$ cat config.mk
export PLATFORM = asap7
export DESIGN_NAME = uart_cmd_responder
export DESIGN_NICKNAME = d
export VERILOG_FILES = /design/src/rtl/uart_cmd_responder.sv
export SDC_FILE = /design/constraint.sdc
export NUM_CORES = 1
export LEC_CHECK = 0
export BUFFER_PORTS_ARGS = -buffer_cell BUFx4_ASAP7_75t_R
export CAP_MARGIN = 10
export CORE_AREA = 2 2 21.1 21.3
export CORNER = WC
export CTS_CLUSTER_DIAMETER = 8
export CTS_CLUSTER_SIZE = 40
export DETAILED_ROUTE_END_ITERATION = 12
export DIE_AREA = 0 0 23.1 23.3
export GPL_TIMING_DRIVEN = 0
export SYNTH_ARGS = -nofsm -noshare
export SYNTH_HDL_FRONTEND = slang
export SYNTH_SLANG_ARGS = --single-unit
export TNS_END_PERCENT = 100
$ cat constraint.sdc
# times in ps, capacitances in fF
create_clock -name clk_i -period 902 [get_ports clk_i]
set_clock_uncertainty 20 [all_clocks]
set_input_delay 45.1 -clock clk_i [delete_from_list [all_inputs] [get_ports clk_i]]
set_output_delay 45.1 -clock clk_i [all_outputs]
set_load 1 [all_outputs]
$ cat src/rtl/uart_cmd_responder.sv
// Byte-framed command responder on the host side of the uart FIFOs.
// Parses 'W' addr data / 'R' addr frames, executes against a byte register file, answers ACK/NAK/data.
module uart_cmd_responder #(
    parameter int unsigned NUM_REGS       = 16,
    parameter int unsigned ADDR_W         = 4,
    parameter int unsigned TIMEOUT_CYCLES = 50000,
    parameter int unsigned CNT_W          = 16
) (
    input  logic                  clk_i,
    input  logic                  rst_n_i,
    input  logic                  rx_empty,
    input  logic [7:0]            rx_data,
    output logic                  ld_rx_data,
    input  logic                  tx_full,
    output logic                  ld_tx_data,
    output logic [7:0]            tx_data,
    output logic [NUM_REGS*8-1:0] reg_out,
    output logic [7:0]            err_count,
    output logic                  busy
);

    typedef enum logic [2:0] {
        S_IDLE,
        S_CAP_CMD,
        S_GET_ADDR,
        S_CAP_ADDR,
        S_GET_DATA,
        S_CAP_DATA,
        S_EXEC,
        S_RESP
    } state_t;

    localparam logic [7:0]       CMD_W  = 8'h57;
    localparam logic [7:0]       CMD_R  = 8'h52;
    localparam logic [7:0]       ACK    = 8'h06;
    localparam logic [7:0]       NAK    = 8'h15;
    localparam logic [8:0]       NREGS9 = 9'(NUM_REGS);
    localparam logic [CNT_W-1:0] TMO    = CNT_W'(TIMEOUT_CYCLES);

    state_t           state_q, state_d;
    logic             cmd_w_q, cmd_w_d;
    logic [7:0]       addr_q, addr_d;
    logic [7:0]       data_q, data_d;
    logic [7:0]       resp_q, resp_d;
    logic             nak_q, nak_d;
    logic [CNT_W-1:0] tmo_q, tmo_d;
    logic [7:0]       err_q, err_d;
    logic             err_inc;
    logic             wr_en;
    logic             armed_q;
    logic             in_range;
    logic [7:0]       rd_byte;
    logic [7:0]       regs_q [NUM_REGS];

    // Full 8-bit address is kept so indices beyond the file are rejected, not aliased.
    assign in_range = {1'b0, addr_q} < NREGS9;
    assign rd_byte  = regs_q[addr_q[ADDR_W-1:0]];

    always_comb begin
        state_d    = state_q;
        cmd_w_d    = cmd_w_q;
        addr_d     = addr_q;
        data_d     = data_q;
        resp_d     = resp_q;
        nak_d      = nak_q;
        tmo_d      = tmo_q;
        err_inc    = 1'b0;
        wr_en      = 1'b0;
        ld_rx_data = 1'b0;
        ld_tx_data = 1'b0;
        case (state_q)
            S_IDLE: begin
                if (armed_q && !rx_empty) begin
                    ld_rx_data = 1'b1;
                    tmo_d      = '0;
                    state_d    = S_CAP_CMD;
                end
            end
            S_CAP_CMD: begin
                if (rx_data == CMD_W || rx_data == CMD_R) begin
                    cmd_w_d = (rx_data == CMD_W);
                    state_d = S_GET_ADDR;
                end else begin
                    resp_d  = NAK;
                    nak_d   = 1'b1;
                    state_d = S_RESP;
                end
            end
            S_GET_ADDR, S_GET_DATA: begin
                // Timeout is checked before the pop so it wins a same-cycle byte arrival.
                if (tmo_q == TMO) begin
                    tmo_d   = '0;
                    err_inc = 1'b1;
                    state_d = S_IDLE;
                end else if (!rx_empty) begin
                    ld_rx_data = 1'b1;
                    tmo_d      = '0;
                    state_d    = (state_q == S_GET_ADDR) ? S_CAP_ADDR : S_CAP_DATA;
                end else begin
                    tmo_d = tmo_q + CNT_W'(1);
                end
            end
            S_CAP_ADDR: begin
                addr_d  = rx_data;
                state_d = cmd_w_q ? S_GET_DATA : S_EXEC;
            end
            S_CAP_DATA: begin
                data_d  = rx_data;
                state_d = S_EXEC;
            end
            S_EXEC: begin
                if (!in_range) begin
                    resp_d = NAK;
                    nak_d  = 1'b1;
                end else if (cmd_w_q) begin
                    wr_en  = 1'b1;
                    resp_d = ACK;
                    nak_d  = 1'b0;
                end else begin
                    resp_d = rd_byte;
                    nak_d  = 1'b0;
                end
                state_d = S_RESP;
            end
            S_RESP: begin
                if (!tx_full) begin
                    ld_tx_data = 1'b1;
                    err_inc    = nak_q;
                    state_d    = S_IDLE;
                end
            end
            default: state_d = S_IDLE;
        endcase
        err_d = (err_inc && err_q != 8'hFF) ? err_q + 8'd1 : err_q;
    end

    always_ff @(posedge clk_i or negedge rst_n_i) begin
        if (!rst_n_i) begin
            state_q <= S_IDLE;
            cmd_w_q <= 1'b0;
            addr_q  <= '0;
            data_q  <= '0;
            resp_q  <= '0;
            nak_q   <= 1'b0;
            tmo_q   <= '0;
            err_q   <= '0;
            armed_q <= 1'b0;
        end else begin
            state_q <= state_d;
            cmd_w_q <= cmd_w_d;
            addr_q  <= addr_d;
            data_q  <= data_d;
            resp_q  <= resp_d;
            nak_q   <= nak_d;
            tmo_q   <= tmo_d;
            err_q   <= err_d;
            armed_q <= 1'b1;
        end
    end

    always_ff @(posedge clk_i or negedge rst_n_i) begin
        if (!rst_n_i) begin
            for (int unsigned i = 0; i < NUM_REGS; i++) begin
                regs_q[i] <= '0;
            end
        end else if (wr_en) begin
            regs_q[addr_q[ADDR_W-1:0]] <= data_q;
        end
    end

    always_comb begin
        reg_out = '0;
        for (int unsigned i = 0; i < NUM_REGS; i++) begin
            reg_out[8*i +: 8] = regs_q[i];
        end
    end

    assign tx_data   = ld_tx_data ? resp_q : '0;
    assign err_count = err_q;
    assign busy      = (state_q != S_IDLE);

endmodule

==> impl_metrics.toml, run 1 <==
[routing]
firstDrtPassIters = 4
via_count = 11693
drc = 0
drt_iter0_drc = 289
ant_nets = 0
wl_m3_um = 2100
wl_um = 4420
wl_per_cell_um = 2.76
wl_m2_um = 1680
viasPerCell = 7.29
m4_length_um = 496

[yosys]
yosys_most_used_dff = "DFFASRHQNx1"
postSynthCellCount = 1049
synth.avg_cell_area_sq_um = 0.137
yosys_warnings = 1
syn-cell-area_sq_um = 144
yosysTopAreaCellShare_pct = 48.0
synth_area_leader_cell = "DFFASRHQNx1"
ys_top_cells_by_area = "DFFASRHQNx1 (48%), NAND2x1 (9.1%), OA21x2 (5.8%)"
ys_seq_elements = 182
synth_most_common_cell = "DFFASRHQNx1"
synthTopCellsByCount = "DFFASRHQNx1 (182), INVx1 (164), NAND2x1 (150), AND3x1 (85), OA21x2 (82)"
synth_cell_type_count = 36
async_reset_ff_share_pct = 100
yosysSeqAreaShare_pct = 48.0

[worst_setup_path]
critical_path_required_ps = 980
arrival_ps = 714
r2r_start = "cmd_w_q$_DFFE_PN0P_"
critPathMaxFanout = 10
crit_type = "flop to flop"
endpoint_kind = "flop"
cp-startpoint = "cmd_w_q$_DFFE_PN0P_"
startpoint_type = "flop"

[cells_and_area]
stdcell_count = 1605
syn2layout_area_growth_pct = 26.8
nNetsFinal = 1464
fillers = 2005
antenna_cells = 0
drive_gt1_share_pct = 35.1
final_area_sq_um = 182

[placed_design]
dp_hpwl_um = 3330
routabilityCongestion = 0.600
dp_slack_ps = 281
placed_area_sq_um = 173
place.port_buffers = 158
place_inst = 1532

[power]
p_per_area_nw_per_um2 = 3340
ir_drop_mv = 1.61
p_leak_uw = 2.41

[sta]
maxSlewViolCount = 0
hold_slack_ps = 13.7
fin_ws_ps = 266
tightest_slew_ps = 159
rsz0062_at_grt = "false"
hold_viol = 0
relSlewSlack_pct = 50.4
period_share_pct = 70.5
clock.fmax_ghz = 1.57
fin_crit_ps = 636
setup_tns_ps = 0
setup_violations = 0

[clocking]
path_clk_slew_ps = 28
clk_latency_ps = 130
clock-sinks = 182
ctsRootBufferMaster = "BUFx4"
cts_tree = "built"
cts_buffers = 17
clockBufferDepth = 2
htree_levels = 4

[floorplan]
pin_count = 159
dieArea_sq_um = 538
die_h_um = 23.3
placementRows = 70
start_util_pct = 40.0
core_sq_um = 359
chipWidth_um = 23.1

[grt]
grt_use_m4_pct = 2.80
grt_util_m2_pct = 23.2
gr-total-overflow = 0
grt_usage_pct = 9.72
grt_pass1_wl_um = 6370
grt_max_degree = 53
grt_pass1_vias = 10030
use_m3_pct = 19.2
busiest_layer = "M2"

[min_path]
hold_path_class = "input pin to flop"
hp-start = "rx_empty"

[run_status]
status = "complete, no violations"

[run]
max-cap-violations = 0
critical path: stages, from the launching register on:
cell and delay (ps):
DFFASRHQNx1 86, BUFx2 52, INVx1 49, AND4x1 103, AND3x1 63, BUFx2 57
AND2x2 61, BUFx2 63, OA21x2 43
cell type report:
cell class | instances | area, sq um | area share (%)
multi-input cells | 618 | 61.1 | 33.6
repair buffers | 202 | 20.5 | 11.2
tie cells | 183 | 8.00 | 4.39
clock inverters | 12 | 2.17 | 1.19
inverters | 166 | 7.30 | 4.01
flip-flops and latches | 182 | 69.0 | 37.9
plain buffers | 82 | 6.21 | 3.41
well taps | 140 | 4.08 | 2.24
clock buffers | 20 | 3.85 | 2.11
logic make-up after synthesis:
| kind of cell | count (synthesis) | share of synthesized area (%) |
|---|---|---|
| AO/OA/AOI/OAI | 252 | 19.2 |
| XOR/XNOR | 11 | 1.23 |
| buffers and inverters | 248 | 9.41 |
| flip-flops | 182 | 48.0 |
| other | 1 | 0.0304 |
| AND/OR/NAND/NOR | 355 | 22.1 |
path summary, 6_finish.rpt:
check	to	slack (ps)	depth (start not counted)
min	tmo_q[5]$_DFFE_PN0P_	14	4
min in group asynchronous	tmo_q[14]$_DFFE_PN0P_	17	6
max in group asynchronous	reg_out[74]$_DFFE_PN0P_	652	8
max reg2reg	reg_out[45]$_DFFE_PN0P_	266	8
min reg2reg	reg_out[24]$_DFFE_PN0P_	63	1
max	reg_out[45]$_DFFE_PN0P_	266	8
timing repair:
action,4_1_cts,5_1_grt
hold endpoints to repair,156,2
setup buffers,0,0
hold buffers,40,1
cell usage in the layout, fill, tap and decap left out, drive strengths merged, types with 9 or more instances in the layout:
cell,Yosys,final
INV,166,174
BUF,82,304
OR3,19,19
TIEHI,1,183
AOI21,60,60
NAND2,150,150
NOR2,38,38
OA21,82,82
AO21,30,30
DFFASRHQN,182,182
OA211,63,63
AND2,19,19
AND4,11,11
OR2,9,9
OR4,16,16
AND3,87,87
per-layer routing:
| layer | share of wire (%) | vias up |
|---|---|---|
| M1 | - | 4045 |
| M2 | 38 | 6667 |
| M3 | 48 | 840 |
| M4 | 11 | 139 |
| M5 | 3.2 | 2 |
| M6 | 0.023 | 0 |
| M7 | 0 | - |
report_power, final:
group,internal [uW],total [uW],switching (uW)
combinational,119,303,183
sequential,139,149,9.87
clock,76.8,156,79.3
sequential cells by signal, summed over array words and instances, names as in the netlist:
| register | count |
|---|---|
| addr_q | 8 |
| armed_q | 1 |
| cmd_w_q | 1 |
| data_q | 8 |
| err_count | 8 |
| nak_q | 1 |
| reg_out | 128 |
| resp_q | 8 |
| state_q | 3 |
| tmo_q | 16 |
stage by stage:
stage / util (%) / total power, uW
CTS: 50.7 / 604
floorplan: - / 370
global route: 50.7 / 625
global placement: 47.8 / 439
detailed placement: 48.2 / 442
finish: 50.7 / 609
No activity file was read; power rests on OpenSTA's default activity.
==> inputs of run 2 (changes only) <==
clock period = 545 ps   (was 902 ps; I/O delays follow)
==> run 2 against run 1 <==
The run now ends with negative setup slack unresolved. Sequential cell count is the same. Global-route usage grew 0.11 points. Die area is the same. Critical endpoint is now tmo_q[15]$_DFFE_PN0P_.
==> impl_metrics.toml, run 2 (same netlist as run 1, synthesis figures left out) <==
[run_status]
status = "complete, but fails checks"
violations = "negative setup slack"

[routing]
firstDrtPassIters = 4
drc = 0
viasPerCell = 7.35
drt_iter0_drc = 246
via_count = 11891
wl_um = 4490
ant_nets = 0
wl_per_cell_um = 2.77

[clocking]
cts_buffers = 17
path_clk_slew_ps = 25
htree_levels = 4
ctsRootBufferMaster = "BUFx4"
clockBufferDepth = 2
clk_latency_ps = 130
clock-sinks = 182
cts_tree = "built"

[grt]
grt_pass1_vias = 10118
grt_use_m4_pct = 3.07
grt_usage_pct = 9.83
grt_max_degree = 72
grt_pass1_wl_um = 6400
busiest_layer = "M2"
gr-total-overflow = 0
grt_util_m2_pct = 22.8
use_m3_pct = 19.7

[floorplan]
die_h_um = 23.3
start_util_pct = 40.0
core_sq_um = 359
dieArea_sq_um = 538
chipWidth_um = 23.1
placementRows = 70
pin_count = 159

[cells_and_area]
drive_gt1_share_pct = 36.1
layout_common_cells = "TIEHIx1 (183), DFFASRHQNx1 (182), INVx1 (162), BUFx4 (158), NAND2x1 (146)"
syn2layout_area_growth_pct = 27.5
antenna_cells = 0
largest_reg_flops = 128
nNetsFinal = 1477
final_common_cell = "TIEHIx1"

[sta]
setup_violations = 3
rsz0062_at_grt = "true"
maxSlewViolCount = 0
relSlewSlack_pct = 53.2
hold_viol = 0
tightest_slew_ps = 150
setup_tns_ps = -36.3
clock.fmax_ghz = 1.79
fin_crit_ps = 559
fin_ws_ps = -14.2
period_share_pct = 103

[placed_design]
dp_slack_ps = -78.1
dp_hpwl_um = 3330
place.port_buffers = 158
routabilityCongestion = 0.634

[run]
max-cap-violations = 0

[min_path]
hold_path_class = "input pin to flop"

[worst_setup_path]
critPathMaxFanout = 3
arrival_ps = 634
startpoint_type = "flop"
critical_path_required_ps = 620
endpoint_kind = "flop"
crit_type = "flop to flop"

[power]
p_leak_uw = 2.45
p_per_area_nw_per_um2 = 5570
ir_drop_mv = 2.39
## run 2: power by group
group,switching [uW],internal [uW],total [uW]
clock,112,155,267
combinational,304,201,507
sequential,16.5,230,247
total,433,586,1020
## run 2: repair_timing
item | CTS | global route
hold endpoints to repair | 207 | 1
pin swaps | 9 | 4
cloned | 0 | 1
hold buffers | 41 | 1
setup buffers | 10 | 7
setup endpoints to repair | 133 | 75
## run 2: layer usage
metal,routed length (um),share of wire [%]
M2,1660,37
M7,0,0
M4,523,12
M5,131,2.9
M3,2170,48
M6,0,0
## run 2: final cells by class
| cell class | instances | area [sq um] |
|---|---|---|
| plain buffers | 77 | 6.14 |
| multi-input cells | 619 | 61.7 |
| repair buffers | 219 | 21.5 |
| clock inverters | 3 | 0.277 |
| tie cells | 183 | 8.00 |
| clock buffers | 29 | 5.23 |
| fillers | 2077 | 176 |
| flip-flops and latches | 182 | 69.0 |
| inverters | 166 | 7.33 |
| well taps | 140 | 4.08 |
## run 2: path summary, 6_finish.rpt
check	start	to	slack (ps)	cells past startpoint
max in group asynchronous	rst_n_i	reg_out[45]$_DFFE_PN0P_	337	7
hold reg to reg	reg_out[31]$_DFFE_PN0P_	reg_out[31]$_DFFE_PN0P_	63	1
hold / removal	rx_data[4]	data_q[4]$_DFFE_PN0P_	6	5
setup reg to reg	state_q[1]$_DFFE_PN0P_	tmo_q[15]$_DFFE_PN0P_	-14	8
setup / recovery	state_q[1]$_DFFE_PN0P_	tmo_q[15]$_DFFE_PN0P_	-14	8
min in group asynchronous	rst_n_i	tmo_q[5]$_DFFE_PN0P_	8	6
## run 2: worst max-delay path, stage by stage (launching register included)
cell	delay, ps
DFFASRHQNx1	94
BUFx6f	35
OA211x2	54
OR5x2	92
OR3x1	58
BUFx3	33
OR4x1	63
XNOR2x2	47
AND2x2	27
## run 2: per-stage QoR
stage / cells / power [uW] / area [sq um] / utilization, % / hold slack [ps]
2_1_floorplan: 1231 / 611 / 152 / - / -21.0
3_3_place_gp: 1529 / 724 / 172 / 47.8 / 59.5
3_5_place_dp: 1531 / 727 / 173 / 48.1 / 30.6
4_1_cts: 1612 / 1010 / 182 / 50.8 / 0.310
5_1_grt: 1618 / 1050 / 183 / 51.0 / 0.773
6_report: 1618 / 1020 / 183 / 51.0 / 6.45
==> inputs of run 3 (changes only) <==
CTS_BUF_LIST = BUFx4_ASAP7_75t_R   (was not set)
clock period = 476 ps   (was 545 ps; I/O delays follow)
==> run 3 against run 2 <==
The run still ends with negative setup slack unresolved. Via count grew 2.2%. Register-to-register slack got worse by 61 ps. Sequential share of layout area is 2.0 points lower. Cell count is 3.6% higher. Clock power decreased by 28%. Sequential power rose by 14%. Fmax rose by 1.5%. Combinational power grew 25%. Sequential cell count stayed put. First-iteration DRC count up 60%. Global-route usage grew 0.33 points. Critical path type unchanged. Largest power group unchanged.
==> impl_metrics.toml, run 3 (same netlist as run 1, synthesis figures left out) <==
[run_status]
status = "complete, but fails checks"
violations = "negative setup slack"

[worst_setup_path]
critical_path_required_ps = 545
arrival_ps = 621
endpoint_kind = "flop"
critPathMaxStageDelay_ps = 118
startpoint_type = "flop"
cpMaxStageDelayCell = "DFFASRHQNx1"
critPathMaxFanout = 5
crit_type = "flop to flop"
path_cells = "OA211x2, OR5x2, OR3x1, BUFx6f, OR3x2, XOR2x2, AND2x2"

[clocking]
cts_buffers = 17
clk_latency_ps = 120
path_clk_slew_ps = 43
ctsRootBufferMaster = "BUFx4"
htree_levels = 4
cts_tree = "built"
clock-sinks = 182
clockBufferDepth = 2

[placed_design]
dp_hpwl_um = 3340
routabilityCongestion = 0.594
place_inst = 1532
place.port_buffers = 158

[power]
p_per_area_nw_per_um2 = 5710
ir_drop_mv = 3.64
swShare_pct = 46.7
p_sw_uw = 516
internal-power_uw = 586
clockPowerShare_pct = 17.3
p_seq_share_pct = 25.5
p_leak_uw = 2.89
pwr-share-comb_pct = 57.2
total_power_uw = 1100

[cells_and_area]
syn2layout_area_growth_pct = 34.7
stdcell_count = 1677
nNetsFinal = 1536
drive_gt1_share_pct = 39.6
layout_common_cells = "TIEHIx1 (183), DFFASRHQNx1 (182), BUFx4 (167), INVx1 (159), NAND2x1 (141)"
final_util_pct = 53.9
antenna_cells = 0
largest_reg_flops = 128
final_common_cell = "TIEHIx1"

[sta]
fin_ws_ps = -75.2
period_share_pct = 116
hold_viol = 0
relSlewSlack_pct = 55.1
rsz0062_at_grt = "true"
fin_crit_ps = 551
clock.fmax_ghz = 1.81
tightest_slew_ps = 144
setup_tns_ps = -2453
setup_violations = 120
maxSlewViolCount = 0

[grt]
grt_pass1_wl_um = 6590
grt_max_degree = 54
gr-total-overflow = 0
grt_pass1_vias = 10352
grt_usage_pct = 10.2

[floorplan]
pin_count = 159
chipWidth_um = 23.1
placementRows = 70
die_h_um = 23.3
dieArea_sq_um = 538
start_util_pct = 40.0
core_sq_um = 359

[routing]
wl_um = 4700
drc = 0
wl_per_cell_um = 2.80
drt_iter0_drc = 393
firstDrtPassIters = 4
viasPerCell = 7.24
ant_nets = 0
via_count = 12148

[min_path]
hold_path_class = "input pin to flop"

[run]
max-cap-violations = 0
-- run 3: cell type report --
class	instances	area, sq um
flip-flops and latches	182	69.0
clock inverters	14	1.06
repair buffers	281	29.6
tie cells	183	8.00
clock buffers	18	1.84
well taps	140	4.08
inverters	166	7.39
multi-input cells	620	63.1
plain buffers	73	9.42
fillers	2007	166
-- run 3: timing repair --
action	4_1_cts	5_1_grt
endpoints found under the hold margin	162	11
hold buffers	34	4
setup buffers	30	45
pin swaps	17	46
gates cloned	2	12
setup endpoints to repair	165	177
-- run 3: final timing paths --
check / from / to / slack, ps / depth (start not counted)
min in group asynchronous: rst_n_i / tmo_q[15]$_DFFE_PN0P_ / 26 / 7
max in group asynchronous: rst_n_i / reg_out[31]$_DFFE_PN0P_ / 207 / 9
max: state_q[2]$_DFFE_PN0P_ / tmo_q[12]$_DFFE_PN0P_ / -75 / 7
min: rx_data[5] / addr_q[5]$_DFFE_PN0P_ / 9 / 5
min reg2reg: reg_out[31]$_DFFE_PN0P_ / reg_out[31]$_DFFE_PN0P_ / 61 / 1
max reg2reg: state_q[2]$_DFFE_PN0P_ / tmo_q[12]$_DFFE_PN0P_ / -75 / 7
-- run 3: layer usage --
| layer | global-route usage [%] | wire length [um] | up-vias | part of all wire [%] |
|---|---|---|---|---|
| M1 | - | - | 4193 | - |
| M2 | 22.8 | 1680 | 6865 | 36 |
| M3 | 19.9 | 2230 | 959 | 47 |
| M4 | 4.55 | 635 | 131 | 14 |
| M5 | 2.49 | 150 | 0 | 3.2 |
| M6 | 0 | 0 | 0 | 0 |
| M7 | 0 | 0 | - | 0 |
-- run 3: stage by stage --
step	worst slack (ps)	hold slack [ps]	cell area (sq um)
floorplan	-86.7	-24.4	152
global placement	-103	56.1	172
detailed placement	-106	21.1	174
CTS	-74.3	1.64	185
global route	-81.0	0.268	194
finish	-75.2	9.41	194
-- run 3: critical path: cells and delay by family (launching register included) --
family | cells | cell delay, ps
AND/OR/NAND/NOR | 4 | 227
flip-flops | 1 | 118
AO/OA/AOI/OAI | 1 | 72
XOR/XNOR | 1 | 51
buffers and inverters | 1 | 34
-- run 3: power by group through the flow --
stage	clock, uW	sequential [uW]	combinational (uW)
after floorplan	0	285	415
after global placement	0	287	546
after detailed placement	0	288	550
after CTS	194	280	600
after global routing	204	283	649
final	192	281	632
